This design was run with a modified .lib file in place of the original IHP SG13G2 PDK's. Gate delays, capacitances and power were changed (see the excerpt below), so these are not the results of the original IHP SG13G2. The PDK's .lef, .gds and wire RC files are unchanged.

==> src/rtl/alu_pkg.sv <==
// Shared encodings for the sequential ALU: operation classes, opcodes,
// FSM states and the compare-flag bundle.
package alu_pkg;

    localparam logic [1:0] OT_MOVE  = 2'b00;
    localparam logic [1:0] OT_ARITH = 2'b01;
    localparam logic [1:0] OT_LOGIC = 2'b10;
    localparam logic [1:0] OT_ILL   = 2'b11;

    localparam logic [3:0] OP_MOVE = 4'b0000;

    localparam logic [3:0] OP_ADD = 4'b0000;
    localparam logic [3:0] OP_SUB = 4'b0001;
    localparam logic [3:0] OP_INC = 4'b0010;
    localparam logic [3:0] OP_DEC = 4'b0011;
    localparam logic [3:0] OP_MUL = 4'b0100;

    localparam logic [3:0] OP_AND = 4'b0000;
    localparam logic [3:0] OP_OR  = 4'b0001;
    localparam logic [3:0] OP_XOR = 4'b0010;
    localparam logic [3:0] OP_NOT = 4'b0011;
    localparam logic [3:0] OP_SHL = 4'b0100;
    localparam logic [3:0] OP_SHR = 4'b0101;
    localparam logic [3:0] OP_CMP = 4'b0110;

    typedef enum logic [1:0] {
        S_IDLE = 2'd0,
        S_BUSY = 2'd1,
        S_DONE = 2'd2
    } state_t;

    typedef struct packed {
        logic za;
        logic zb;
        logic eq;
        logic gt;
        logic lt;
    } cmp_t;

endpackage

==> src/rtl/alu_seq_if.sv <==
// Operation/result channel of the sequential ALU: valid/ready request side
// carrying operands, valid/ready response side carrying result and flags.
interface alu_seq_if #(parameter int unsigned WIDTH = 16);
    logic             in_valid;
    logic             in_ready;
    logic [WIDTH-1:0] op1;
    logic [WIDTH-1:0] op2;
    logic [3:0]       alu_opcode;
    logic [1:0]       alu_ot;
    logic             out_valid;
    logic             out_ready;
    logic [WIDTH-1:0] alu_out;
    logic [WIDTH-1:0] res_hi;
    logic [WIDTH-1:0] addr_out;
    logic             za;
    logic             zb;
    logic             eq;
    logic             gt;
    logic             lt;
    logic             carry;
    logic             zero;
    logic             err;

    modport master (
        output in_valid, op1, op2, alu_opcode, alu_ot, out_ready,
        input  in_ready, out_valid, alu_out, res_hi, addr_out,
               za, zb, eq, gt, lt, carry, zero, err
    );

    modport slave (
        input  in_valid, op1, op2, alu_opcode, alu_ot, out_ready,
        output in_ready, out_valid, alu_out, res_hi, addr_out,
               za, zb, eq, gt, lt, carry, zero, err
    );
endinterface

==> src/rtl/alu_mul_iter.sv <==
// Iterative unsigned shift-add multiplier, one partial product per cycle.
// o_done_c flags the final step; o_product_c then holds the full product.
module alu_mul_iter #(
    parameter int unsigned WIDTH = 16
) (
    input  logic               clk,
    input  logic               rst_n,
    input  logic               i_start,
    input  logic [WIDTH-1:0]   i_a,
    input  logic [WIDTH-1:0]   i_b,
    output logic               o_done_c,
    output logic [2*WIDTH-1:0] o_product_c
);
    localparam int unsigned CW = $clog2(WIDTH);
    localparam int unsigned PW = 2 * WIDTH;

    logic             r_busy;
    logic [CW-1:0]    r_cnt;
    logic [PW-1:0]    r_mcand;
    logic [PW-1:0]    r_acc;
    logic [WIDTH-1:0] r_mplier;
    logic [PW-1:0]    w_acc_nxt;

    // Exposing the post-step accumulator lets the caller capture the product
    // on the same edge as the last step.
    always_comb begin
        w_acc_nxt = r_acc;
        if (r_mplier[0]) begin
            w_acc_nxt = r_acc + r_mcand;
        end
    end

    assign o_done_c    = r_busy && (r_cnt == CW'(WIDTH - 1));
    assign o_product_c = w_acc_nxt;

    always_ff @(posedge clk) begin
        if (!rst_n) begin
            r_busy   <= 1'b0;
            r_cnt    <= '0;
            r_mcand  <= '0;
            r_acc    <= '0;
            r_mplier <= '0;
        end else if (i_start) begin
            r_busy   <= 1'b1;
            r_cnt    <= '0;
            r_mcand  <= PW'(i_a);
            r_acc    <= '0;
            r_mplier <= i_b;
        end else if (r_busy) begin
            r_acc    <= w_acc_nxt;
            r_mcand  <= r_mcand << 1;
            r_mplier <= r_mplier >> 1;
            r_cnt    <= r_cnt + CW'(1);
            if (o_done_c) begin
                r_busy <= 1'b0;
            end
        end
    end
endmodule

==> src/rtl/alu_seq.sv <==
// Registered ALU with valid/ready channels: single-cycle move/arith/logic ops
// and an iterative multiply, with compare, carry, zero and error flags.
module alu_seq
    import alu_pkg::*;
#(
    parameter int unsigned WIDTH = 16
) (
    input  logic      clk,
    input  logic      rst_n,
    alu_seq_if.slave  bus
);
    localparam int unsigned SHW = $clog2(WIDTH);
    localparam int unsigned PW  = 2 * WIDTH;
    localparam int unsigned XW  = WIDTH + 1;

    state_t           r_state;
    state_t           w_state_nxt;
    logic             r_rdy_en;
    logic             r_out_valid;
    logic [WIDTH-1:0] r_alu_out;
    logic [WIDTH-1:0] r_res_hi;
    logic [WIDTH-1:0] r_addr_out;
    logic             r_carry;
    logic             r_zero;
    logic             r_err;
    cmp_t             r_cmp;
    cmp_t             r_cmp_pend;

    logic             w_in_ready_c;
    logic             w_acc;
    logic             w_is_mul;
    logic             w_load_single;
    logic             w_load_mul;
    logic             w_mul_done_c;
    logic [PW-1:0]    w_product_c;
    logic [WIDTH-1:0] w_res;
    logic [WIDTH-1:0] w_addr;
    logic             w_carry;
    logic             w_err;
    cmp_t             w_cmp;

    always_comb begin
        w_cmp.za = (bus.op1 == '0);
        w_cmp.zb = (bus.op2 == '0);
        w_cmp.eq = (bus.op1 == bus.op2);
        w_cmp.gt = (bus.op1 > bus.op2);
        w_cmp.lt = (bus.op1 < bus.op2);
    end

    // Single-cycle result; MUL is only recognised here and handed off.
    always_comb begin
        w_res    = '0;
        w_addr   = '0;
        w_carry  = 1'b0;
        w_err    = 1'b0;
        w_is_mul = 1'b0;
        case (bus.alu_ot)
            OT_MOVE: begin
                if (bus.alu_opcode == OP_MOVE) begin
                    w_res  = bus.op1;
                    w_addr = bus.op2;
                end else begin
                    w_err = 1'b1;
                end
            end
            OT_ARITH: begin
                case (bus.alu_opcode)
                    OP_ADD:  {w_carry, w_res} = {1'b0, bus.op1} + {1'b0, bus.op2};
                    OP_SUB:  {w_carry, w_res} = {1'b0, bus.op1} - {1'b0, bus.op2};
                    OP_INC:  {w_carry, w_res} = {1'b0, bus.op1} + XW'(1);
                    OP_DEC:  {w_carry, w_res} = {1'b0, bus.op1} - XW'(1);
                    OP_MUL:  w_is_mul = 1'b1;
                    default: w_err = 1'b1;
                endcase
            end
            OT_LOGIC: begin
                case (bus.alu_opcode)
                    OP_AND:  w_res = bus.op1 & bus.op2;
                    OP_OR:   w_res = bus.op1 | bus.op2;
                    OP_XOR:  w_res = bus.op1 ^ bus.op2;
                    OP_NOT:  w_res = ~bus.op1;
                    OP_SHL:  w_res = bus.op1 << bus.op2[SHW-1:0];
                    OP_SHR:  w_res = bus.op1 >> bus.op2[SHW-1:0];
                    OP_CMP:  w_res = '0;
                    default: w_err = 1'b1;
                endcase
            end
            OT_ILL: w_err = 1'b1;
        endcase
    end

    // r_rdy_en keeps in_ready low through reset and for the first cycle after it.
    assign w_in_ready_c  = ((r_state == S_IDLE) && r_rdy_en)
                         || ((r_state == S_DONE) && bus.out_ready);
    assign w_acc         = bus.in_valid && w_in_ready_c;
    assign w_load_single = w_acc && !w_is_mul;
    assign w_load_mul    = (r_state == S_BUSY) && w_mul_done_c;

    always_comb begin
        w_state_nxt = r_state;
        case (r_state)
            S_IDLE: begin
                if (w_acc) begin
                    w_state_nxt = w_is_mul ? S_BUSY : S_DONE;
                end
            end
            S_BUSY: begin
                if (w_mul_done_c) begin
                    w_state_nxt = S_DONE;
                end
            end
            S_DONE: begin
                if (bus.out_ready) begin
                    if (w_acc) begin
                        w_state_nxt = w_is_mul ? S_BUSY : S_DONE;
                    end else begin
                        w_state_nxt = S_IDLE;
                    end
                end
            end
            default: w_state_nxt = S_IDLE;
        endcase
    end

    always_ff @(posedge clk) begin
        if (!rst_n) begin
            r_state <= S_IDLE;
        end else begin
            r_state <= w_state_nxt;
        end
    end

    always_ff @(posedge clk) begin
        if (!rst_n) begin
            r_rdy_en    <= 1'b0;
            r_out_valid <= 1'b0;
        end else begin
            r_rdy_en    <= 1'b1;
            r_out_valid <= (w_state_nxt == S_DONE);
        end
    end

    // Visible result registers only move when a result enters DONE.
    always_ff @(posedge clk) begin
        if (!rst_n) begin
            r_alu_out  <= '0;
            r_res_hi   <= '0;
            r_addr_out <= '0;
            r_carry    <= 1'b0;
            r_zero     <= 1'b0;
            r_err      <= 1'b0;
            r_cmp      <= '0;
            r_cmp_pend <= '0;
        end else begin
            if (w_acc && w_is_mul) begin
                r_cmp_pend <= w_cmp;
            end
            if (w_load_single) begin
                r_alu_out  <= w_res;
                r_res_hi   <= '0;
                r_addr_out <= w_addr;
                r_carry    <= w_carry;
                r_zero     <= (w_res == '0);
                r_err      <= w_err;
                r_cmp      <= w_cmp;
            end else if (w_load_mul) begin
                r_alu_out  <= w_product_c[WIDTH-1:0];
                r_res_hi   <= w_product_c[PW-1:WIDTH];
                r_addr_out <= '0;
                r_carry    <= 1'b0;
                r_zero     <= (w_product_c == '0);
                r_err      <= 1'b0;
                r_cmp      <= r_cmp_pend;
            end
        end
    end

    alu_mul_iter #(.WIDTH(WIDTH)) u_mul (
        .clk         (clk),
        .rst_n       (rst_n),
        .i_start     (w_acc && w_is_mul),
        .i_a         (bus.op1),
        .i_b         (bus.op2),
        .o_done_c    (w_mul_done_c),
        .o_product_c (w_product_c)
    );

    assign bus.in_ready  = w_in_ready_c;
    assign bus.out_valid = r_out_valid;
    assign bus.alu_out   = r_alu_out;
    assign bus.res_hi    = r_res_hi;
    assign bus.addr_out  = r_addr_out;
    assign bus.za        = r_cmp.za;
    assign bus.zb        = r_cmp.zb;
    assign bus.eq        = r_cmp.eq;
    assign bus.gt        = r_cmp.gt;
    assign bus.lt        = r_cmp.lt;
    assign bus.carry     = r_carry;
    assign bus.zero      = r_zero;
    assign bus.err       = r_err;
endmodule

==> src/flat_wrapper.sv <==
// flat-port wrapper written by rule: the top's interface ports become plain ports
module alu_seq_flat import alu_pkg::*;
#(
    parameter int unsigned WIDTH = 16
)
  (clk, rst_n, bus_in_valid, bus_op1, bus_op2, bus_alu_opcode, bus_alu_ot, bus_out_ready, bus_in_ready, bus_out_valid, bus_alu_out, bus_res_hi, bus_addr_out, bus_za, bus_zb, bus_eq, bus_gt, bus_lt, bus_carry, bus_zero, bus_err);
  alu_seq_if #(.WIDTH(WIDTH)) bus_i ();
  input  logic clk;
  input  logic rst_n;
  input wire logic [$bits(bus_i.in_valid)-1:0] bus_in_valid;
  input wire logic [$bits(bus_i.op1)-1:0] bus_op1;
  input wire logic [$bits(bus_i.op2)-1:0] bus_op2;
  input wire logic [$bits(bus_i.alu_opcode)-1:0] bus_alu_opcode;
  input wire logic [$bits(bus_i.alu_ot)-1:0] bus_alu_ot;
  input wire logic [$bits(bus_i.out_ready)-1:0] bus_out_ready;
  output wire logic [$bits(bus_i.in_ready)-1:0] bus_in_ready;
  output wire logic [$bits(bus_i.out_valid)-1:0] bus_out_valid;
  output wire logic [$bits(bus_i.alu_out)-1:0] bus_alu_out;
  output wire logic [$bits(bus_i.res_hi)-1:0] bus_res_hi;
  output wire logic [$bits(bus_i.addr_out)-1:0] bus_addr_out;
  output wire logic [$bits(bus_i.za)-1:0] bus_za;
  output wire logic [$bits(bus_i.zb)-1:0] bus_zb;
  output wire logic [$bits(bus_i.eq)-1:0] bus_eq;
  output wire logic [$bits(bus_i.gt)-1:0] bus_gt;
  output wire logic [$bits(bus_i.lt)-1:0] bus_lt;
  output wire logic [$bits(bus_i.carry)-1:0] bus_carry;
  output wire logic [$bits(bus_i.zero)-1:0] bus_zero;
  output wire logic [$bits(bus_i.err)-1:0] bus_err;
  assign bus_i.in_valid = bus_in_valid;
  assign bus_i.op1 = bus_op1;
  assign bus_i.op2 = bus_op2;
  assign bus_i.alu_opcode = bus_alu_opcode;
  assign bus_i.alu_ot = bus_alu_ot;
  assign bus_i.out_ready = bus_out_ready;
  assign bus_in_ready = bus_i.in_ready;
  assign bus_out_valid = bus_i.out_valid;
  assign bus_alu_out = bus_i.alu_out;
  assign bus_res_hi = bus_i.res_hi;
  assign bus_addr_out = bus_i.addr_out;
  assign bus_za = bus_i.za;
  assign bus_zb = bus_i.zb;
  assign bus_eq = bus_i.eq;
  assign bus_gt = bus_i.gt;
  assign bus_lt = bus_i.lt;
  assign bus_carry = bus_i.carry;
  assign bus_zero = bus_i.zero;
  assign bus_err = bus_i.err;
  alu_seq #(.WIDTH(WIDTH)) u_core (.clk(clk), .rst_n(rst_n), .bus(bus_i));
endmodule
==> config.mk <==
export PLATFORM = ihp-sg13g2
export DESIGN_NAME = alu_seq_flat
export DESIGN_NICKNAME = d
export VERILOG_FILES = /design/src/rtl/alu_pkg.sv /design/src/rtl/alu_seq_if.sv /design/src/rtl/alu_mul_iter.sv /design/src/rtl/alu_seq.sv /design/src/flat_wrapper.sv
export SDC_FILE = /design/constraint.sdc
export NUM_CORES = 1
export LEC_CHECK = 0
export ABC_AREA = 1
export BUFFER_PORTS_ARGS = -buffer_cell sg13g2_buf_1
export CORE_AREA = 20 20 224 308
export DETAILED_ROUTE_END_ITERATION = 10
export DIE_AREA = 0 0 244 328
export LIB_FILES = /design/modified/sg13g2_stdcell_typ_1p20V_25C.lib
export SETUP_SLACK_MARGIN = 0.2
export SYNTH_ARGS = -nofsm -noshare
export SYNTH_HDL_FRONTEND = slang
export SYNTH_SLANG_ARGS = --single-unit
==> constraint.sdc <==
create_clock -name clk -period 5 [get_ports clk]
set_input_delay 1.25 -clock clk [delete_from_list [all_inputs] [get_ports clk]]
set_output_delay 1.25 -clock clk [all_outputs]
set_load 0.005 [all_outputs]
==> ihp-sg13g2_excerpts/config.mk <==
# Some lines of ihp-sg13g2/config.mk
# A value set with ?= is a default, which the design's own settings replace.
export DONT_USE_CELLS += \
sg13g2_lgcp_1 \
sg13g2_sighold \
sg13g2_slgcp_1 \
sg13g2_dfrbp_2
export MIN_ROUTING_LAYER    ?= Metal2
export MAX_ROUTING_LAYER    ?= Metal5
==> ihp-sg13g2_excerpts/tech.lef <==
# Some lines of ihp-sg13g2/lef/sg13g2_tech.lef
LAYER Metal1
  TYPE ROUTING ;
  DIRECTION HORIZONTAL ;
  PITCH 0.42 ;
  WIDTH 0.16 ;
END Metal1
LAYER Metal2
  TYPE ROUTING ;
  DIRECTION VERTICAL ;
  PITCH 0.48 ;
  WIDTH 0.20 ;
END Metal2
LAYER Metal3
  TYPE ROUTING ;
  DIRECTION HORIZONTAL ;
  PITCH 0.42 ;
  WIDTH 0.20 ;
END Metal3
LAYER Metal4
  TYPE ROUTING ;
  DIRECTION VERTICAL ;
  PITCH 0.48 ;
  WIDTH 0.20 ;
END Metal4
LAYER Metal5
  TYPE ROUTING ;
  DIRECTION HORIZONTAL ;
  PITCH 0.42 ;
  WIDTH 0.20 ;
END Metal5
# Some lines of ihp-sg13g2/lef/sg13g2_stdcell.lef
SITE CoreSite
  CLASS CORE ;
  SIZE 0.48 BY 3.78 ;
END CoreSite
==> ihp-sg13g2_excerpts/setRC.tcl <==
# Some lines of ihp-sg13g2/setRC.tcl
# Resistance in kohm and capacitance in pF, per um of wire. Final timing uses extracted values instead.
set_layer_rc -layer Metal2 -resistance 2.53519E-03 -capacitance 1.69121E-04
set_layer_rc -layer Metal3 -resistance 1.54329E-03 -capacitance 1.82832E-04
set_layer_rc -layer Metal4 -resistance 6.31424E-04 -capacitance 1.66454E-04
set_layer_rc -layer Metal5 -resistance 6.84051E-04 -capacitance 8.57431E-05
set_wire_rc -signal -resistance 2.07259E-03 -capacitance 1.73072E-04
set_wire_rc -clock -resistance 2.48603E-03 -capacitance 1.44812E-04
==> ihp-sg13g2_excerpts/modified/cells.lib <==
/* modified .lib (not the original values) */
/* An excerpt, not the whole library; the values are the modified ones that the flow read. It holds,
   for a selection of cell families, the type with the most total area after synthesis of run 1.
   Some cells of the worst setup path after synthesis of run 1 are included. Some of that path's
   arcs have their delay table, with only the index points near the path's slews and loads. Further
   tables are examples, with their first few index points only. Other cells, attributes and tables
   are omitted. */
/* /design/modified/sg13g2_stdcell_typ_1p20V_25C.lib (modified) */
library (sg13g2_stdcell_typ_1p20V_25C) {
  delay_model : table_lookup;
  capacitive_load_unit (1,pf);
  leakage_power_unit : "1pW";
  time_unit : "1ns";
  voltage_unit : "1V";
  nom_voltage : 1.2;
  power_lut_template (POWER_7x7ds1) {
    variable_1 : input_transition_time;
    variable_2 : total_output_net_capacitance;
  }
  lu_table_template (TIMING_DELAY_7x7ds1) {
    variable_1 : input_net_transition;
    variable_2 : total_output_net_capacitance;
  }
  power_lut_template (passive_POWER_7x1ds1) {
    variable_1 : input_transition_time;
  }
  cell (sg13g2_a21oi_1) {
    area : 9.072;
    cell_leakage_power : 143.096;
    pin (Y) {
      direction : "output";
      function : "!((A1*A2)+B1)";
      max_capacitance : 0.3;
      internal_power () {
        related_pin : "B1";
        rise_power (POWER_7x7ds1) {
          index_1 ("0.0186, 0.0966");
          index_2 ("0.001, 0.0234, 0.039");
          values ( \
            "0.00134492, 0.00161325, 0.0015885", \
            "0.00130927, 0.00146401, 0.00149281" \
          );
        }
      }
    }
    pin (A1) {
      direction : "input";
      capacitance : 0.00367698;
    }
    pin (A2) {
      direction : "input";
      capacitance : 0.00372038;
    }
    pin (B1) {
      direction : "input";
      capacitance : 0.00351151;
    }
  }
  cell (sg13g2_a21oi_2) {
    area : 14.5152;
    pin (Y) {
      direction : "output";
      function : "!((A1*A2)+B1)";
      max_capacitance : 0.6;
      timing () {
        related_pin : "A1";
        timing_sense : negative_unate;
        timing_type : combinational;
        cell_rise (TIMING_DELAY_7x7ds1) {
          index_1 ("0.0186, 0.0966, 0.174");
          index_2 ("0.001, 0.0468");
          values ( \
            "0.0384203, 0.160668", \
            "0.0605681, 0.189804", \
            "0.0722156, 0.214219" \
          );
        }
      }
    }
    pin (A1) {
      direction : "input";
      capacitance : 0.00709191;
    }
    pin (A2) {
      direction : "input";
      capacitance : 0.00741794;
    }
    pin (B1) {
      direction : "input";
      capacitance : 0.00688093;
    }
  }
  cell (sg13g2_and2_1) {
    area : 9.072;
    cell_leakage_power : 177.517;
    pin (X) {
      direction : "output";
      function : "(A*B)";
      max_capacitance : 0.3;
      timing () {
        related_pin : "A";
        timing_sense : positive_unate;
        timing_type : combinational;
        cell_rise (TIMING_DELAY_7x7ds1) {
          index_1 ("0.0186, 0.0966");
          index_2 ("0.001, 0.0234, 0.039");
          values ( \
            "0.079557, 0.162098, 0.214542", \
            "0.118185, 0.201894, 0.254246" \
          );
        }
      }
    }
    pin (A) {
      direction : "input";
      capacitance : 0.00345788;
    }
    pin (B) {
      direction : "input";
      capacitance : 0.00344912;
    }
  }
  cell (sg13g2_buf_2) {
    area : 9.072;
    pin (X) {
      direction : "output";
      function : "A";
      max_capacitance : 0.6;
      timing () {
        related_pin : "A";
        timing_sense : positive_unate;
        timing_type : combinational;
        cell_fall (TIMING_DELAY_7x7ds1) {
          index_1 ("0.0186, 0.0966");
          index_2 ("0.001, 0.0468, 0.078");
          values ( \
            "0.0592163, 0.118891, 0.152975", \
            "0.0944088, 0.155345, 0.189511" \
          );
        }
      }
    }
    pin (A) {
      direction : "input";
      capacitance : 0.00288119;
    }
  }
  cell (sg13g2_buf_8) {
    area : 23.5872;
    cell_leakage_power : 865.863;
    pin (X) {
      direction : "output";
      function : "A";
      max_capacitance : 2.4;
    }
    pin (A) {
      direction : "input";
      capacitance : 0.00942236;
    }
  }
  cell (sg13g2_dfrbpq_1) {
    area : 48.9888;
    cell_leakage_power : 321.625;
    pin (Q) {
      direction : "output";
      function : "IQ";
      max_capacitance : 0.3;
      timing () {
        related_pin : "CLK";
        timing_sense : non_unate;
        timing_type : rising_edge;
        cell_rise (TIMING_DELAY_7x7ds1) {
          index_1 ("0.0186, 0.0966");
          index_2 ("0.001, 0.0234");
          values ( \
            "0.146933, 0.208263", \
            "0.18225, 0.24412" \
          );
        }
      }
    }
    pin (CLK) {
      direction : "input";
      capacitance : 0.00335131;
      internal_power () {
        rise_power (passive_POWER_7x1ds1) {
          index_1 ("0.0186, 0.0966, 0.174");
          values ( \
            "0.0086165, 0.00831519, 0.00833578" \
          );
        }
      }
    }
    pin (D) {
      direction : "input";
      capacitance : 0.00171774;
    }
    pin (RESET_B) {
      direction : "input";
      capacitance : 0.00615486;
    }
    ff (IQ,IQN) {
      clear : "RESET_B'";
      clocked_on : "CLK";
      next_state : "D";
    }
  }
  cell (sg13g2_inv_1) {
    area : 5.4432;
    cell_leakage_power : 54.1828;
    pin (Y) {
      direction : "output";
      function : "!(A)";
      max_capacitance : 0.3;
    }
    pin (A) {
      direction : "input";
      capacitance : 0.00306817;
    }
  }
  cell (sg13g2_inv_4) {
    area : 10.8864;
    pin (Y) {
      direction : "output";
      function : "!(A)";
      max_capacitance : 1.2;
      timing () {
        related_pin : "A";
        timing_sense : negative_unate;
        timing_type : combinational;
        cell_rise (TIMING_DELAY_7x7ds1) {
          index_1 ("0.0186, 0.0966");
          index_2 ("0.001, 0.0936");
          values ( \
            "0.0203862, 0.10298", \
            "0.0379005, 0.154725" \
          );
        }
      }
    }
    pin (A) {
      direction : "input";
      capacitance : 0.0120066;
    }
  }
  cell (sg13g2_mux2_1) {
    area : 18.144;
    cell_leakage_power : 221.705;
    pin (X) {
      direction : "output";
      function : "(!S*A0)+(S*A1)";
      max_capacitance : 0.3;
      timing () {
        related_pin : "A0";
        timing_sense : positive_unate;
        timing_type : combinational;
        cell_rise (TIMING_DELAY_7x7ds1) {
          index_1 ("0.0186, 0.0966");
          index_2 ("0.001, 0.0234, 0.039");
          values ( \
            "0.0606548, 0.114873, 0.148953", \
            "0.08792, 0.142394, 0.176548" \
          );
        }
      }
    }
    pin (A0) {
      direction : "input";
      capacitance : 0.00342008;
    }
    pin (A1) {
      direction : "input";
      capacitance : 0.00354807;
    }
    pin (S) {
      direction : "input";
      capacitance : 0.00621188;
    }
  }
  cell (sg13g2_nand2_1) {
    area : 7.2576;
    cell_leakage_power : 95.8698;
    pin (Y) {
      direction : "output";
      function : "!(A*B)";
      max_capacitance : 0.3;
      internal_power () {
        related_pin : "B";
        rise_power (POWER_7x7ds1) {
          index_1 ("0.0186, 0.0966, 0.174");
          index_2 ("0.001, 0.0234");
          values ( \
            "0.00193733, 0.00208386", \
            "0.00178582, 0.00194866", \
            "0.00190137, 0.00188742" \
          );
        }
      }
    }
    pin (A) {
      direction : "input";
      capacitance : 0.00386715;
    }
    pin (B) {
      direction : "input";
      capacitance : 0.00399068;
    }
  }
  cell (sg13g2_nand3_1) {
    area : 9.072;
    pin (Y) {
      direction : "output";
      function : "!(A*B*C)";
      max_capacitance : 0.3;
      timing () {
        related_pin : "A";
        timing_sense : negative_unate;
        timing_type : combinational;
        cell_fall (TIMING_DELAY_7x7ds1) {
          index_1 ("0.0186, 0.0966, 0.174");
          index_2 ("0.001, 0.0234, 0.039");
          values ( \
            "0.0461261, 0.189255, 0.286971", \
            "0.0728916, 0.227935, 0.326208", \
            "0.0899149, 0.264945, 0.365163" \
          );
        }
      }
    }
    pin (A) {
      direction : "input";
      capacitance : 0.00385889;
    }
    pin (B) {
      direction : "input";
      capacitance : 0.00403272;
    }
    pin (C) {
      direction : "input";
      capacitance : 0.00399209;
    }
  }
  cell (sg13g2_nor2_1) {
    area : 7.2576;
    cell_leakage_power : 99.5082;
    pin (Y) {
      direction : "output";
      function : "!(A+B)";
      max_capacitance : 0.3;
    }
    pin (A) {
      direction : "input";
      capacitance : 0.00413532;
    }
    pin (B) {
      direction : "input";
      capacitance : 0.00396992;
    }
  }
  cell (sg13g2_nor2_2) {
    area : 10.8864;
    pin (Y) {
      direction : "output";
      function : "!(A+B)";
      max_capacitance : 0.3;
      timing () {
        related_pin : "B";
        timing_sense : negative_unate;
        timing_type : combinational;
        cell_rise (TIMING_DELAY_7x7ds1) {
          index_1 ("0.0186, 0.0966");
          index_2 ("0.001, 0.0234");
          values ( \
            "0.039758, 0.127126", \
            "0.0660287, 0.17055" \
          );
        }
      }
    }
    pin (A) {
      direction : "input";
      capacitance : 0.00789252;
    }
    pin (B) {
      direction : "input";
      capacitance : 0.00762188;
    }
  }
  cell (sg13g2_o21ai_1) {
    area : 9.072;
    cell_leakage_power : 79.7832;
    pin (Y) {
      direction : "output";
      function : "!((A1+A2)*B1)";
      max_capacitance : 0.3;
      timing () {
        related_pin : "A1";
        timing_sense : negative_unate;
        timing_type : combinational;
        cell_rise (TIMING_DELAY_7x7ds1) {
          index_1 ("0.0186, 0.0966");
          index_2 ("0.001, 0.0234");
          values ( \
            "0.0735256, 0.24599", \
            "0.104883, 0.281635" \
          );
        }
      }
    }
    pin (A1) {
      direction : "input";
      capacitance : 0.00428187;
    }
    pin (A2) {
      direction : "input";
      capacitance : 0.00424256;
    }
    pin (B1) {
      direction : "input";
      capacitance : 0.00407623;
    }
  }
  cell (sg13g2_or3_1) {
    area : 12.7008;
    cell_leakage_power : 137.773;
    pin (X) {
      direction : "output";
      function : "(A+B+C)";
      max_capacitance : 0.3;
      timing () {
        related_pin : "A";
        timing_sense : positive_unate;
        timing_type : combinational;
        cell_rise (TIMING_DELAY_7x7ds1) {
          index_1 ("0.0186, 0.0966, 0.174");
          index_2 ("0.001, 0.0234, 0.039");
          values ( \
            "0.0852144, 0.1745, 0.232197", \
            "0.139183, 0.22899, 0.286634", \
            "0.175875, 0.267123, 0.324717" \
          );
        }
      }
    }
    pin (A) {
      direction : "input";
      capacitance : 0.00274988;
    }
    pin (B) {
      direction : "input";
      capacitance : 0.00267929;
    }
    pin (C) {
      direction : "input";
      capacitance : 0.00254726;
    }
  }
  cell (sg13g2_tiehi) {
    area : 7.2576;
    cell_leakage_power : 53.4208;
    pin (L_HI) {
      direction : "output";
      function : "1";
    }
  }
  cell (sg13g2_xnor2_1) {
    area : 14.5152;
    cell_leakage_power : 249.302;
    pin (Y) {
      direction : "output";
      function : "!(A^B)";
      max_capacitance : 0.3;
      timing () {
        related_pin : "A";
        timing_sense : non_unate;
        timing_type : combinational;
        cell_rise (TIMING_DELAY_7x7ds1) {
          index_1 ("0.0186, 0.0966, 0.174");
          index_2 ("0.001, 0.0234, 0.039");
          values ( \
            "0.069083, 0.236747, 0.350961", \
            "0.104061, 0.2776, 0.392276", \
            "0.12579, 0.312886, 0.428553" \
          );
        }
      }
    }
    pin (A) {
      direction : "input";
      capacitance : 0.00826403;
    }
    pin (B) {
      direction : "input";
      capacitance : 0.00747982;
    }
  }
}
Results with the modified .lib:
After elaboration in Yosys (flattened, before gate mapping) --
Cells that the tools add are included.
Storage, ports and cells: register bits 150, output and inout bits 58
Cells by class: mux-type cells 40, reduce and logical (&&, ||, !) cells 22, magnitude comparators 2, add/sub/neg operators 6, bitwise logic cells 5, equality and inequality tests 14, shift-type cells 2
Operator list (count):
- 16-bit 2-to-1 mux | 11
- 16-bit case mux with 6 select lines | 1
- 16-bit case mux with 4 select lines | 1
- 16-bit logical NOT | 3
- 16-bit case mux with 3 select lines | 1
- 32-bit adder | 1
- 32-bit logical NOT | 1
- 32-bit 2-to-1 mux | 1
- 16-bit by 1-bit adder with 17-bit output, second input constant | 1
- 16-bit by 16-bit adder with 17-bit output | 1
- 16-bit by 1-bit subtractor with 17-bit output, second input constant | 1
- 16-bit by 16-bit subtractor with 17-bit output | 1
- 16-bit bitwise AND | 1
- 16-bit == test | 1
- 16-bit greater-than comparator | 1
- 16-bit less-than comparator | 1
- 16-bit inverter | 1
- 16-bit OR | 1
- 16-bit by 4-bit << shifter with 16-bit output | 1
- 16-bit by 4-bit right shift with 16-bit output | 1
- 16-bit XOR | 1
- 1-bit 2-to-1 mux | 15
- 4-bit by 3-bit == test with 1-bit output, second input constant | 3
- 2-bit 2-to-1 mux | 5
- 19 further kinds | 35

Longest topological paths before layout --
Gate-level depths: netlist of run 1.
depth in word-level cells 8, mapped depth 38, gate-level depth less buffers 38

By module --
A second synthesis of run 1 with hierarchy kept.
Unflattened totals: cells, all modules 1986, area, all modules 22866.9 sq um
Modules (own cells, without submodules):
- alu_seq | seq. area each 3135.3 sq um, cells each 1202, instances 1, area an instance 12671.9 sq um
- alu_mul_iter | seq. area each 4164.0 sq um, cells each 784, instances 1, area an instance 10195.0 sq um

Worst setup path before layout of run 1 --
No wires, ideal clock.
path kind input port to flip-flop, from input bus_alu_opcode[1], to register u_core.r_zero (netlist: u_core.bus.zero), arrival 3.766 ns, data required time 4.886 ns, slack 1.120 ns, path buffers 2, stages on the path 30, cell sequence buf_2 nor3_2 inv_2 nor2_2 inv_2 nor2_2 nor2_1 buf_8 inv_4 nand2_1 nor3_1 nand3_1 nor3_1 nand3_1 nand3b_1 nor2_1 nand3_1 nor2_1 nand3_1 nor2b_1 nand2_1 nor2_1 nand3_1 nor2b_1 nand2_1 nor2b_1 nand3_1 inv_1 nand2_1 a21oi_2
Between the ends: cells in the longest elaborated chain, start to end 6
RTL lines:
- start, declared | RTL line flat_wrapper.sv:13 | input wire logic [$bits(bus_i.alu_opcode)-1:0] bus_alu_opcode;
- branches (longest 6 deep; another with 16-bit case mux with 6 select lines)
- end signal, assigned | RTL line alu_seq.sv:163 | r_zero <= (w_res == '0);
- end signal, assigned | RTL line alu_seq.sv:171 | r_zero <= (w_product_c == '0);
- end, declared | RTL line alu_seq.sv:24 | logic r_zero;
Several ways; the timed one is not identified. A chain may end at the register's enable or synchronous reset.

Worst setup path in the final report of run 1 --
Ends and elaborated chain as after synthesis.

The excerpt's cells in the synthesized netlist of run 1 --
Instances and area:
- dfrbpq_1 | count 149, area 7299.3 sq um
- nand2_1 | count 359, area 2605.5 sq um
- a21oi_1 | count 220, area 1995.8 sq um
- o21ai_1 | count 199, area 1805.3 sq um
- inv_1 | count 223, area 1213.8 sq um
- nor2_1 | count 157, area 1139.4 sq um
- nand3_1 | count 77, area 698.5 sq um
- buf_8 | count 24, area 566.1 sq um
- a21oi_2 | count 25, area 362.9 sq um
- xnor2_1 | count 25, area 362.9 sq um
- nor2_2 | count 32, area 348.4 sq um
- inv_4 | count 8, area 87.1 sq um
- and2_1 | count 8, area 72.6 sq um
- buf_2 | count 8, area 72.6 sq um
- mux2_1 | count 2, area 36.3 sq um
- or3_1 | count 1, area 12.7 sq um
- tiehi | count 1, area 7.3 sq um
- types not in the excerpt (21) | count 397, area 4228.8 sq um
- all cells | count 1915, area 22915.3 sq um

Worst setup path after synthesis of run 1, arc by arc --
No wires, ideal clock.
Start of the path: path kind input port to flip-flop, arrival at the input port 1.2500 ns
Arcs:
- buf_2 | timing arc A->X, transitions fall->fall, slew at the input 0.0000 ns, fanout 4, load 0.0197 pF, cell delay 0.0751 ns, arrival at the output 1.3251 ns
- nor3_2 | timing arc B->Y, transitions fall->rise, slew at the input 0.0411 ns, fanout 1, load 0.0062 pF, cell delay 0.1217 ns, arrival at the output 1.4468 ns
- inv_2 | timing arc A->Y, transitions rise->fall, slew at the input 0.0986 ns, fanout 2, load 0.0113 pF, cell delay 0.0650 ns, arrival at the output 1.5118 ns
- nor2_2 | timing arc B->Y, transitions fall->rise, slew at the input 0.0450 ns, fanout 1, load 0.0062 pF, cell delay 0.0702 ns, arrival at the output 1.5820 ns
- inv_2 | timing arc A->Y, transitions rise->fall, slew at the input 0.0616 ns, fanout 4, load 0.0190 pF, cell delay 0.0661 ns, arrival at the output 1.6480 ns
- nor2_2 | timing arc B->Y, transitions fall->rise, slew at the input 0.0509 ns, fanout 2, load 0.0080 pF, cell delay 0.0801 ns, arrival at the output 1.7282 ns
- nor2_1 | timing arc B->Y, transitions rise->fall, slew at the input 0.0719 ns, fanout 1, load 0.0093 pF, cell delay 0.0791 ns, arrival at the output 1.8073 ns
- buf_8 | timing arc A->X, transitions fall->fall, slew at the input 0.0580 ns, fanout 7, load 0.0328 pF, cell delay 0.0903 ns, arrival at the output 1.8976 ns
- inv_4 | timing arc A->Y, transitions fall->rise, slew at the input 0.0282 ns, fanout 3, load 0.0115 pF, cell delay 0.0324 ns, arrival at the output 1.9300 ns
- nand2_1 | timing arc B->Y, transitions rise->fall, slew at the input 0.0258 ns, fanout 2, load 0.0077 pF, cell delay 0.0687 ns, arrival at the output 1.9986 ns
- nor3_1 | timing arc C->Y, transitions fall->rise, slew at the input 0.0774 ns, fanout 1, load 0.0039 pF, cell delay 0.1284 ns, arrival at the output 2.1270 ns
- nand3_1 | timing arc A->Y, transitions rise->fall, slew at the input 0.1237 ns, fanout 1, load 0.0041 pF, cell delay 0.1014 ns, arrival at the output 2.2284 ns
- [... 6 more ...]
- nand3_1 | timing arc A->Y, transitions rise->fall, slew at the input 0.0776 ns, fanout 1, load 0.0039 pF, cell delay 0.0859 ns, arrival at the output 2.9534 ns
- nor2b_1 | timing arc A->Y, transitions fall->rise, slew at the input 0.0706 ns, fanout 1, load 0.0039 pF, cell delay 0.0883 ns, arrival at the output 3.0417 ns
- nand2_1 | timing arc A->Y, transitions rise->fall, slew at the input 0.0780 ns, fanout 1, load 0.0042 pF, cell delay 0.0660 ns, arrival at the output 3.1077 ns
- nor2_1 | timing arc A->Y, transitions fall->rise, slew at the input 0.0492 ns, fanout 1, load 0.0039 pF, cell delay 0.0878 ns, arrival at the output 3.1955 ns
- nand3_1 | timing arc A->Y, transitions rise->fall, slew at the input 0.0733 ns, fanout 1, load 0.0039 pF, cell delay 0.0843 ns, arrival at the output 3.2799 ns
- nor2b_1 | timing arc A->Y, transitions fall->rise, slew at the input 0.0690 ns, fanout 1, load 0.0042 pF, cell delay 0.0895 ns, arrival at the output 3.3694 ns
- nand2_1 | timing arc B->Y, transitions rise->fall, slew at the input 0.0798 ns, fanout 1, load 0.0039 pF, cell delay 0.0710 ns, arrival at the output 3.4403 ns
- nor2b_1 | timing arc A->Y, transitions fall->rise, slew at the input 0.0439 ns, fanout 1, load 0.0039 pF, cell delay 0.0774 ns, arrival at the output 3.5178 ns
- nand3_1 | timing arc A->Y, transitions rise->fall, slew at the input 0.0714 ns, fanout 1, load 0.0030 pF, cell delay 0.0778 ns, arrival at the output 3.5956 ns
- inv_1 | timing arc A->Y, transitions fall->rise, slew at the input 0.0618 ns, fanout 1, load 0.0039 pF, cell delay 0.0504 ns, arrival at the output 3.6460 ns
- nand2_1 | timing arc A->Y, transitions rise->fall, slew at the input 0.0401 ns, fanout 1, load 0.0072 pF, cell delay 0.0669 ns, arrival at the output 3.7129 ns
- a21oi_2 | timing arc A1->Y, transitions fall->rise, slew at the input 0.0647 ns, fanout 1, load 0.0017 pF, cell delay 0.0534 ns, arrival at the output 3.7664 ns
At the end point: arrival 3.7664 ns, data required time 4.8859 ns, slack 1.1195 ns

Results with the modified .lib:
==> results of run 1 <==
==> routing by layer <==
metal	track usage (%)	up-vias	routed length (um)
Metal1	-	6847	-
Metal2	25.9	6046	30700
Metal3	12.6	697	21500
Metal4	1.74	8	6710
Metal5	0	-	39
==> state kept, by name, indices dropped and copies added (netlist names), 4 cells and up <==
signal	flops
u_core.bus.alu_out	16
u_core.bus.addr_out	16
u_core.r_cmp_pend	5
u_core.u_mul.r_mplier	16
u_core.u_mul.r_mcand	32
u_core.u_mul.r_acc	32
u_core.bus.res_hi	16
u_core.u_mul.r_cnt	4
==> what timing repair did <==
item | in CTS | in global routing
hold buffers | 0 | 0
setup buffers | 0 | 5
gates resized for setup | 2 | 12
pin swaps | 0 | 15
gates cloned | 0 | 0
setup endpoints to repair | 1 | 1
==> stage by stage <==
| step | util (%) | instances | hold slack, ps | setup TNS (ps) | power, uW |
|---|---|---|---|---|---|
| after CTS | 45.8 | 2239 | 294 | 0 | 3100 |
| after global placement | 41.8 | 2179 | 287 | -236 | 1590 |
| after global routing | 45.9 | 2244 | 311 | 0 | 3200 |
| final | 45.9 | 2244 | 298 | 0 | 3080 |
| after detailed placement | 41.8 | 2179 | 290 | -200 | 1600 |
| after floorplan | - | 2063 | 273 | 0 | 1520 |
==> power groups by stage <==
stage                     clock [uW]  sequential, uW  combinational (uW)
after floorplan                    0            1280                 235
after global placement             0            1280                 309
after detailed placement           0            1280                 311
after CTS                       1510            1280                 313
after global routing            1570            1280                 353
final                           1490            1280                 321
==> cell usage after synthesis (all sizes together) <==
library cell / instances / area share [%]
nand2: 405 / 14
inv: 271 / 7.2
a21oi: 245 / 10
o21ai: 199 / 7.9
nor2: 189 / 6.5
dfrbpq: 149 / 32
buf: 127 / 7.1
nand3: 77 / 3.0
a22oi: 64 / 3.0
nand2b: 48 / 1.9
a21o: 26 / 1.4
xnor2: 25 / 1.6
a221oi: 19 / 1.2
nor2b: 14 / 0.55
nand4: 13 / 0.62
nand3b: 11 / 0.61
nor3: 10 / 0.43
and2: 8 / 0.32
nor4: 5 / 0.24
xor2: 4 / 0.25
mux2: 2 / 0.16
or2: 2 / 0.087
or3: 1 / 0.055
tiehi: 1 / 0.032
==> layout make-up <==
| type | instances | area [um2] | area share (%) |
|---|---|---|---|
| clock inverters | 11 | 59.9 | 0.226 |
| tie cells | 149 | 1080 | 4.08 |
| clock buffers | 49 | 2220 | 8.39 |
| inverters | 271 | 1670 | 6.29 |
| flip-flops and latches | 149 | 7300 | 27.5 |
| multi-input cells | 1367 | 12400 | 46.6 |
| repair buffers | 248 | 1820 | 6.86 |
==> path summary, 6_finish.rpt <==
check	from	end	slack [ps]	depth (start not counted)
min	u_core.u_mul.r_mplier[14]$_SDFFE_PN0P_	u_core.u_mul.r_mplier[14]$_SDFFE_PN0P_	300	2
max	bus_alu_opcode[1]	u_core.bus.zero$_SDFFE_PN0P_	600	29
min reg2reg	u_core.u_mul.r_mplier[14]$_SDFFE_PN0P_	u_core.u_mul.r_mplier[14]$_SDFFE_PN0P_	300	2
max reg2reg	u_core.u_mul.r_mcand[0]$_SDFFE_PN0P_	u_core.bus.zero$_SDFFE_PN0P_	1430	27
==> worst max-delay path, delay by kind of cell <==
family,cells,cell delay (ps)
AND/OR/NAND/NOR,23,2910
AO/OA/AOI/OAI,1,60
buffers and inverters,5,370
==> cell families (layout without fill, tap and decap cells) <==
family / Yosys count / count (layout) / share of synthesized area, %
simple gates: 783 / 783 / 27.9
mux: 2 / 2 / 0.158
xor+xnor: 29 / 29 / 1.84
compound gates: 553 / 553 / 23.9
flops: 149 / 149 / 31.9
buf+inv: 398 / 579 / 14.4
other cells: 1 / 149 / 0.0317
==> impl_metrics.csv, run 1 <==
group,metric,value,unit
run_status,outcome,"complete, but fails checks",
run_status,violations,"max-fanout violations",
critical_path,critPathCaptureType,"register",
drt,via_per_inst,6.06,
run,drv_cap,0,
layout,area_growth,15.6,%
pwr,power_frac_seq,41.4,%
floorplanning,die-area,0.0800,mm2
hold_path,min_path_type,"reg2reg",
pwr,leakagePower,1.94,uW
layout,layout.nets,2277,
drt,routed_wl,58.9,mm
sta,fmax,0.227,GHz
layout,stdcell_area,0.0265,mm2
pwr,switching_power,816,uW
sta,setup_ws,596,ps
pwr,internal_power,2260,uW
sta,drv_slew,0,
floorplanning,num_rows,75,
drt,drt_pass1_iterations,7,
synthesis,syn_area_per_cell,12.0,um2
place,dpl.hpwl,48.8,mm
sta,finalHoldViolCount,0,
layout,drive_above_1_share,9.76,%
critical_path,crit_slowest_cell,"nand3_1",
pwr,pwr-share-clk,48.2,%
critical_path,cp-start-kind,"input pin",
global_routing,grt_max_degree,17,
critical_path,crit_top_cell,"nand3_1",
global_routing,grt_overflow,0,
layout,fillers,3630,
synthesis,yosysUniqueCellTypes,38,
drt,route.detailed.drc,0,
place,gp_congestion,0.535,
floorplanning,fp.dieW,244,um
floorplanning,ioPinCount,100,
place,portBuffers,99,
sta,period_minus_slack,4400,ps
synthesis,syn_inst,1915,
clock_network,h-tree-depth,5,
sta,setup_violations,0,
place,place_ws,-200,ps
global_routing,grt_pass1_vias,12660,
layout,most-common-layout-cells,"nand2_1 (357), buf_1 (241), inv_1 (232), a21oi_1 (220), o21ai_1 (199)",
pwr,ir_worst_vdd,4.82,mV
clock_network,clock_latency,300,ps
synthesis,synth_warnings,1,
sta,slew_headroom,72.7,%
pwr,pwr-share-comb,10.4,%
critical_path,critPathRequiredTime,5180,ps
sta,rsz0062_at_grt,"false",
critical_path,cp_max_fo,4,
global_routing,grt_first_pass_wirelength,88.5,mm
critical_path,worstPathArrival,4580,ps
global_routing,grt.total_usage,9.70,%
drt,wl_per_cell,26.3,um
pwr,p_sw_share,26.5,%
floorplanning,die-height,328,um
clock_network,clk_path_buf_depth,3,
drt,drtAntennaViolNets,0,
floorplanning,nWellTaps,0,
place,dpl_cell_area,0.0241,mm2
critical_path,crit_type,"in2reg",
layout,num_antenna_cells,0,
sta,min_period_over_period,88.1,%
critical_path,cp_slowest_stage_delay,220,ps
synthesis,yosysSeqAreaShare,31.9,%
synthesis,syn-cell-area,0.0229,mm2
floorplanning,core_area,0.0577,mm2
layout,final_common_cell,"nand2_1",
global_routing,grt_antenna_before_repair,0,
clock_network,path_clk_slew,20,ps
drt,vias,13598,
pwr,power_density,116,mW/mm2
synthesis,synth-seq-cells,149,
clock_network,clkSinkCount,149,
sta,tightest_slew,685,ps
floorplanning,initial_core_util,39.7,%
drt,drt_iter0_drc,1009,
clock_network,clockRootBuffer,"buf_16",
sta,clock-skew-final,9.71,ps
clock_network,cts-buffers-inserted,49,
clock_network,cts_tree,"done",
sta,drv_fanout,1,
Note: power is estimated with default switching activity, not from simulation.
==> run 2, diff against run 1 <==
ABC_AREA = default   (was 1)
CORE_AREA = 20 20 242 333   (was 20 20 224 308)
DIE_AREA = 0 0 262 353   (was 0 0 244 328)
PLACE_DENSITY_LB_ADDON = 0.15   (was default)
Results with the modified .lib:
==> run 2 against run 1 <==
  * Cell area increased by 14%
  * The run still ends with max-fanout violations unresolved
  * Critical endpoint unchanged
  * Clock-buffer cell count did not move
  * Sequential cell count did not move
  * Largest power group unchanged
  * Final cell count is 8.4% higher
  * Largest cell class unchanged
  * Synthesized area grew 19%
  * Global-route usage up 1.4 points
  * Sequential power is essentially flat
==> impl_metrics.csv, run 2 <==
group,metric,value,unit
run_status,outcome,"complete, but fails checks",
run_status,violations,"max-fanout violations",
floorplanning,ioPinCount,100,
drt,routed_wl,80.0,mm
drt,wirelength_metal2,40.0,mm
sta,finalHoldViolCount,0,
drt,vias,16741,
sta,slew_headroom,66.1,%
synthesis,synth-seq-cells,149,
drt,dr_wl_metal4,9.33,mm
synthesis,syn_area_per_cell,12.4,um2
drt,drt_iter0_drc,1620,
clock_network,cts-buffers-inserted,49,
sta,fmax,0.249,GHz
sta,rsz0062_at_grt,"false",
layout,most-common-layout-cells,"nor2_1 (330), buf_1 (308), a21oi_1 (207), nand2_1 (173), o21ai_1 (157)",
critical_path,cp-start-kind,"input pin",
sta,setup_violations,0,
pwr,ir_worst_vdd,2.00,mV
hold_path,min_path_type,"reg2reg",
clock_network,cts_resized,0,
drt,drtAntennaViolNets,0,
global_routing,grt.total_usage,11.1,%
layout,fillers,4438,
place,portBuffers,99,
synthesis,yosys.area.top_type_share,26.8,%
synthesis,synth_warnings,1,
sta,tightest_slew,851,ps
floorplanning,die-height,353,um
run,drv_cap,0,
place,gp_congestion,0.553,
sta,period_minus_slack,4020,ps
global_routing,grt_first_pass_wirelength,117,mm
synthesis,synthTopCellsByCount,"nor2_1 (330), a21oi_1 (207), buf_1 (184), nand2_1 (173), o21ai_1 (157)",
critical_path,crit_slowest_cell,"nand3_1",
synthesis,yosysMostFrequentCell,"nor2_1",
drt,via_per_inst,6.88,
clock_network,clk_path_buf_depth,3,
synthesis,yosysUniqueCellTypes,45,
floorplanning,core_area,0.0687,mm2
floorplanning,initial_core_util,39.6,%
critical_path,critical-path-top-delay-family,"simple AND/OR/NAND/NOR gates",
floorplanning,nWellTaps,0,
floorplanning,die-area,0.0925,mm2
clock_network,postCtsSetupBuffers,0,
clock_network,clkSinkCount,149,
clock_network,h-tree-depth,5,
synthesis,yosysSeqAreaShare,26.8,%
critical_path,worstPathArrival,4190,ps
critical_path,critPathRequiredTime,5170,ps
global_routing,grt_overflow,0,
layout,layout.nets,2466,
synthesis,syn_inst,2185,
layout,num_antenna_cells,0,
pwr,power_density,106,mW/mm2
critical_path,cp_slowest_stage_delay,320,ps
sta,timing.setup.tns,0,ps
global_routing,grt_pass1_vias,15603,
layout,drive_above_1_share,3.70,%
layout,area_growth,11.4,%
pwr,total_power,3210,uW
sta,clock-skew-final,18.7,ps
layout,top_regs,"u_core.u_mul.r_acc: 32 flops, u_core.u_mul.r_mcand: 32 flops",
floorplanning,fp.dieW,262,um
synthesis,synth_area_leaders,"dfrbpq_1 (27%), nor2_1 (8.8%), a21oi_1 (6.9%), o21ai_1 (5.2%), buf_1 (4.9%)",
critical_path,path_cells,"buf_1, buf_1, nor2_1, nor3_1, nand3_1, nand3_1, nand4_1, and3_1, nor3_1, xnor2_1, a221oi_1, and4_1, a22oi_1, nand2_1",
drt,wl_metal3,30.6,mm
clock_network,clock_latency,300,ps
critical_path,crit_buf_inv,2,
synthesis,yosys.area.top_type,"dfrbpq_1",
pwr,leakagePower,2.36,uW
layout,final_common_cell,"nor2_1",
sta,drv_fanout,1,
clock_network,clockRootBuffer,"buf_16",
clock_network,path_clk_slew,20,ps
synthesis,syn-cell-area,0.0272,mm2
clock_network,postCtsHoldBufs,0,
sta,min_period_over_period,80.3,%
global_routing,grt_max_degree,17,
place,dpl.hpwl,65.8,mm
drt,route.detailed.drc,0,
floorplanning,num_rows,82,
critical_path,cp_max_fo,8,
synthesis,synth_ff_type,"dfrbpq_1",
drt,wl_per_cell,32.9,um
drt,drt_pass1_iterations,5,
global_routing,grt_antenna_before_repair,0,
critical_path,crit_type,"in2reg",
critical_path,critPathCaptureType,"register",
sta,drv_slew,0,
clock_network,cts_tree,"done",
-- run 2: cell type report --
| class | count | area (um2) | area share, % |
|---|---|---|---|
| clock inverter | 11 | 59.9 | 0.198 |
| clock buffer | 49 | 2220 | 7.34 |
| tie | 149 | 1080 | 3.57 |
| sequential | 149 | 7300 | 24.1 |
| multi-input combinational | 1697 | 17000 | 56.1 |
| timing repair buffer | 311 | 2260 | 7.47 |
| inverter | 67 | 377 | 1.25 |
-- run 2: final timing paths --
| check | start | to | slack (ps) | cells past startpoint |
|---|---|---|---|---|
| max | bus_op1[5] | u_core.bus.zero$_SDFFE_PN0P_ | 980 | 14 |
| min | u_core.bus.zb$_SDFFE_PN0P_ | u_core.bus.zb$_SDFFE_PN0P_ | 290 | 2 |
| max reg2reg | u_core.u_mul.r_acc[3]$_SDFFE_PP0P_ | u_core.bus.zero$_SDFFE_PN0P_ | 1360 | 14 |
| min reg2reg | u_core.bus.zb$_SDFFE_PN0P_ | u_core.bus.zb$_SDFFE_PN0P_ | 290 | 2 |
-- run 2: routing by layer --
layer	share of wire [%]	track usage, %
Metal4	12	1.86
Metal5	0.061	0
Metal3	38	15.1
Metal2	50	29.3
-- run 2: kinds of logic after synthesis --
| family | share of synthesized area, % |
|---|---|
| mux | 6.15 |
| buf+inv | 10.7 |
| simple gates | 32.6 |
| flops | 26.8 |
| other cells | 0.0267 |
| compound gates | 18.9 |
| xor+xnor | 4.75 |
-- run 2: metrics by stage --
| step | cell area (um2) | cells | setup slack, ps | hold WS (ps) | utilization (%) |
|---|---|---|---|---|---|
| floorplan | 28300 | 2333 | 1510 | 273 | - |
| global placement | 28000 | 2373 | 712 | 285 | 40.7 |
| detailed placement | 28000 | 2373 | 737 | 291 | 40.7 |
| CTS | 30300 | 2433 | 1050 | 298 | 44.1 |
| global route | 30300 | 2433 | 795 | 307 | 44.1 |
| finish | 30300 | 2433 | 983 | 293 | 44.1 |
-- run 2: worst register-to-register path, stage by stage (launching register included) --
cell and delay [ps]:
dfrbpq_1 220, nor2_2 160, nor3_1 100, a221oi_1 340
o21ai_1 250, buf_1 220, o21ai_1 240, nand3_1 140
a21oi_1 100, xnor2_1 300, nor4_1 560, nand4_1 280
nor4_2 240, nand4_1 270, nand2_1 80
-- run 2: power by group --
part / switching [uW] / internal [uW] / total, uW
clock network: 570 / 927 / 1500
registers: 6.25 / 1270 / 1280
logic: 325 / 111 / 436
==> run 3, diff against run 2 <==
clock period = 3.8 ns   (was 5 ns; I/O delays follow)
Results with the modified .lib:
==> run 3 against run 2 <==
  * The run still ends with max-fanout violations unresolved
  * Sequential power rose by 31%
  * Worst hold slack got worse by 3.7 ps
  * Core utilization rose by 1.1 points
  * Worst setup slack got worse by 640 ps
  * Via count rose by 0.96%
  * Critical path depth did not move
  * First-iteration DRC count fell by 18%
  * Register-to-register slack got worse by 910 ps
  * Non-clock buffer count rose by 91
  * Final cell count rose by 3.7%
  * Sequential share of layout area fell by 0.59 points
  * Die area did not move
  * Largest power group unchanged
==> impl_metrics.csv, run 3 (synthesis results as in run 2) <==
group,metric,value,unit
critical_path,cp_max_fo,7,
drt,wl_per_cell,32.0,um
critical_path,reg2reg_depth,15,
global_routing,grt_max_degree,17,
layout,num_antenna_cells,0,
sta,min_period_over_period,91.0,%
critical_path,timing.rr.end,"u_core.bus.zero$_SDFFE_PN0P_",
sta,setup_violations,0,
layout,drive_above_1_share,4.56,%
layout,register_area,0.00730,mm2
layout,multi_input_area,0.0170,mm2
global_routing,grt.total_usage,11.2,%
sta,fmax,0.289,GHz
critical_path,crit_top_cell,"a221oi_1",
drt,vias,16902,
drt,drtAntennaViolNets,0,
pwr,leakagePower,2.33,uW
sta,rsz0062_at_grt,"true",
critical_path,critPathRequiredTime,3970,ps
place,dpl.hpwl,66.4,mm
sta,clock-skew-final,14.9,ps
layout,layout.nets,2557,
sta,finalHoldViolCount,0,
clock_network,clk_path_buf_depth,3,
global_routing,grt_overflow,0,
layout,final_common_cell,"buf_1",
floorplanning,fp.dieW,262,um
floorplanning,die-area,0.0925,mm2
critical_path,path_cells,"buf_1, xor2_1, nor4_2, nor2_1, a221oi_1, a221oi_1, nor2_1, nor4_1, or4_1, and2_1, a221oi_1, and4_1, a22oi_1, nand2_1",
global_routing,grt_antenna_before_repair,0,
layout,area_growth,14.2,%
pwr,power_density,136,mW/mm2
place,gp_congestion,0.575,
floorplanning,core_area,0.0687,mm2
critical_path,ff2ff_setup_slack,450,ps
hold_path,min-delay-start,"u_core.bus.zb$_SDFFE_PN0P_",
layout,stdcell_area,0.0310,mm2
floorplanning,ioPinCount,100,
clock_network,clock_latency,300,ps
run,drv_cap,0,
layout,most-common-layout-cells,"buf_1 (377), nor2_1 (330), a21oi_1 (207), nand2_1 (173), o21ai_1 (157)",
sta,period_minus_slack,3460,ps
clock_network,path_clk_slew,20,ps
hold_path,whs_endpoint,"u_core.bus.zb$_SDFFE_PN0P_",
drt,routed_wl,80.7,mm
floorplanning,die-height,353,um
drt,drt_pass1_iterations,5,
clock_network,postCtsHoldBufs,0,
drt,drt_iter0_drc,1335,
clock_network,h-tree-depth,5,
clock_network,cts_tree,"done",
clock_network,clkSinkCount,149,
critical_path,cp_slowest_stage_delay,370,ps
critical_path,worstPathArrival,3630,ps
critical_path,cp-start-kind,"input pin",
layout,fillers,4433,
global_routing,grt_pass1_vias,15617,
floorplanning,num_rows,82,
layout,top_regs,"u_core.u_mul.r_acc: 32 flops, u_core.u_mul.r_mcand: 32 flops",
hold_path,min_path_type,"reg2reg",
drt,route.detailed.drc,0,
sta,tightest_slew,697,ps
sta,slew_headroom,72.2,%
pwr,ir_worst_vdd,1.68,mV
sta,drv_fanout,1,
critical_path,critPathCaptureType,"register",
sta,drv_slew,0,
sta,timing.setup.tns,0,ps
place,portBuffers,99,
place,dpl_cell_area,0.0287,mm2
critical_path,rr_startpoint,"u_core.u_mul.r_acc[10]$_SDFFE_PP0P_",
run_status,outcome,"complete, but fails checks",
critical_path,crit_slowest_cell,"nor4_2",
drt,via_per_inst,6.70,
clock_network,clockRootBuffer,"buf_16",
floorplanning,initial_core_util,39.6,%
floorplanning,nWellTaps,0,
run_status,violations,"max-fanout violations",
clock_network,cts-buffers-inserted,49,
global_routing,grt_first_pass_wirelength,117,mm
hold_path,min_delay_path_depth,2,
critical_path,crit_type,"in2reg",
## run 3: area by class of cell
type                            instances  area share (%)
Clock buffer                           49            7.16
Tie cell                              149            3.48
Timing Repair Buffer                  402            9.63
Multi-Input combinational cell       1697            54.8
Inverter                               67            1.22
Sequential cell                       149            23.5
Clock inverter                         11           0.193
## run 3: metrics by stage
step	power, uW	setup slack [ps]	std cells	hold slack (ps)	utilization (%)
6_report	4240	342	2524	290	45.2
5_1_grt	4390	151	2524	316	45.2
4_1_cts	4250	253	2522	296	45.1
3_5_place_dp	2270	4.51	2462	291	41.8
3_3_place_gp	2270	-3.73	2462	286	41.8
2_1_floorplan	2080	605	2333	273	-
## run 3: worst max-delay path, delay by kind of cell
| kind | cells | cell delay, ps |
|---|---|---|
| compound gates | 4 | 680 |
| simple gates | 8 | 1610 |
| xor+xnor | 1 | 240 |
| buf+inv | 1 | 140 |
## run 3: where the power goes
group	switching, uW	total (uW)	internal, uW
registers	8.29	1680	1670
clock network	746	1970	1220
logic	433	590	156
## run 3: worst max path at each step
stage,end,cells past startpoint,slack [ps],startpoint
finish,u_core.bus.zero$_SDFFE_PN0P_,14,340,bus_op1[6]
global route,u_core.bus.zero$_SDFFE_PN0P_,16,150,u_core.u_mul.r_mcand[10]$_SDFFE_PN0P_
CTS,u_core.bus.zero$_SDFFE_PN0P_,16,250,u_core.u_mul.r_mcand[10]$_SDFFE_PN0P_
detailed placement,u_core.bus.zero$_SDFFE_PN0P_,15,5,bus_op2[2]
global placement,u_core.bus.zero$_SDFFE_PN0P_,15,-4,bus_op2[2]
floorplan,u_core.bus.zero$_SDFFE_PN0P_,15,610,bus_op2[0]
## run 3: repair_timing
action / in CTS / in global routing
resized for setup: 0 / 4
setup endpoints to repair: 0 / 2
setup buffers: 0 / 2
endpoints found under the hold margin: 0 / 0
## run 3: layer usage
layer | vias to the layer above | wire length, um | track usage, % | share of wire (%)
Metal1 | 8164 | - | - | -
Metal2 | 7883 | 40700 | 29.4 | 50
Metal3 | 848 | 31000 | 15.0 | 38
Metal4 | 7 | 8950 | 2.06 | 11
Metal5 | - | 85 | 0 | 0.11
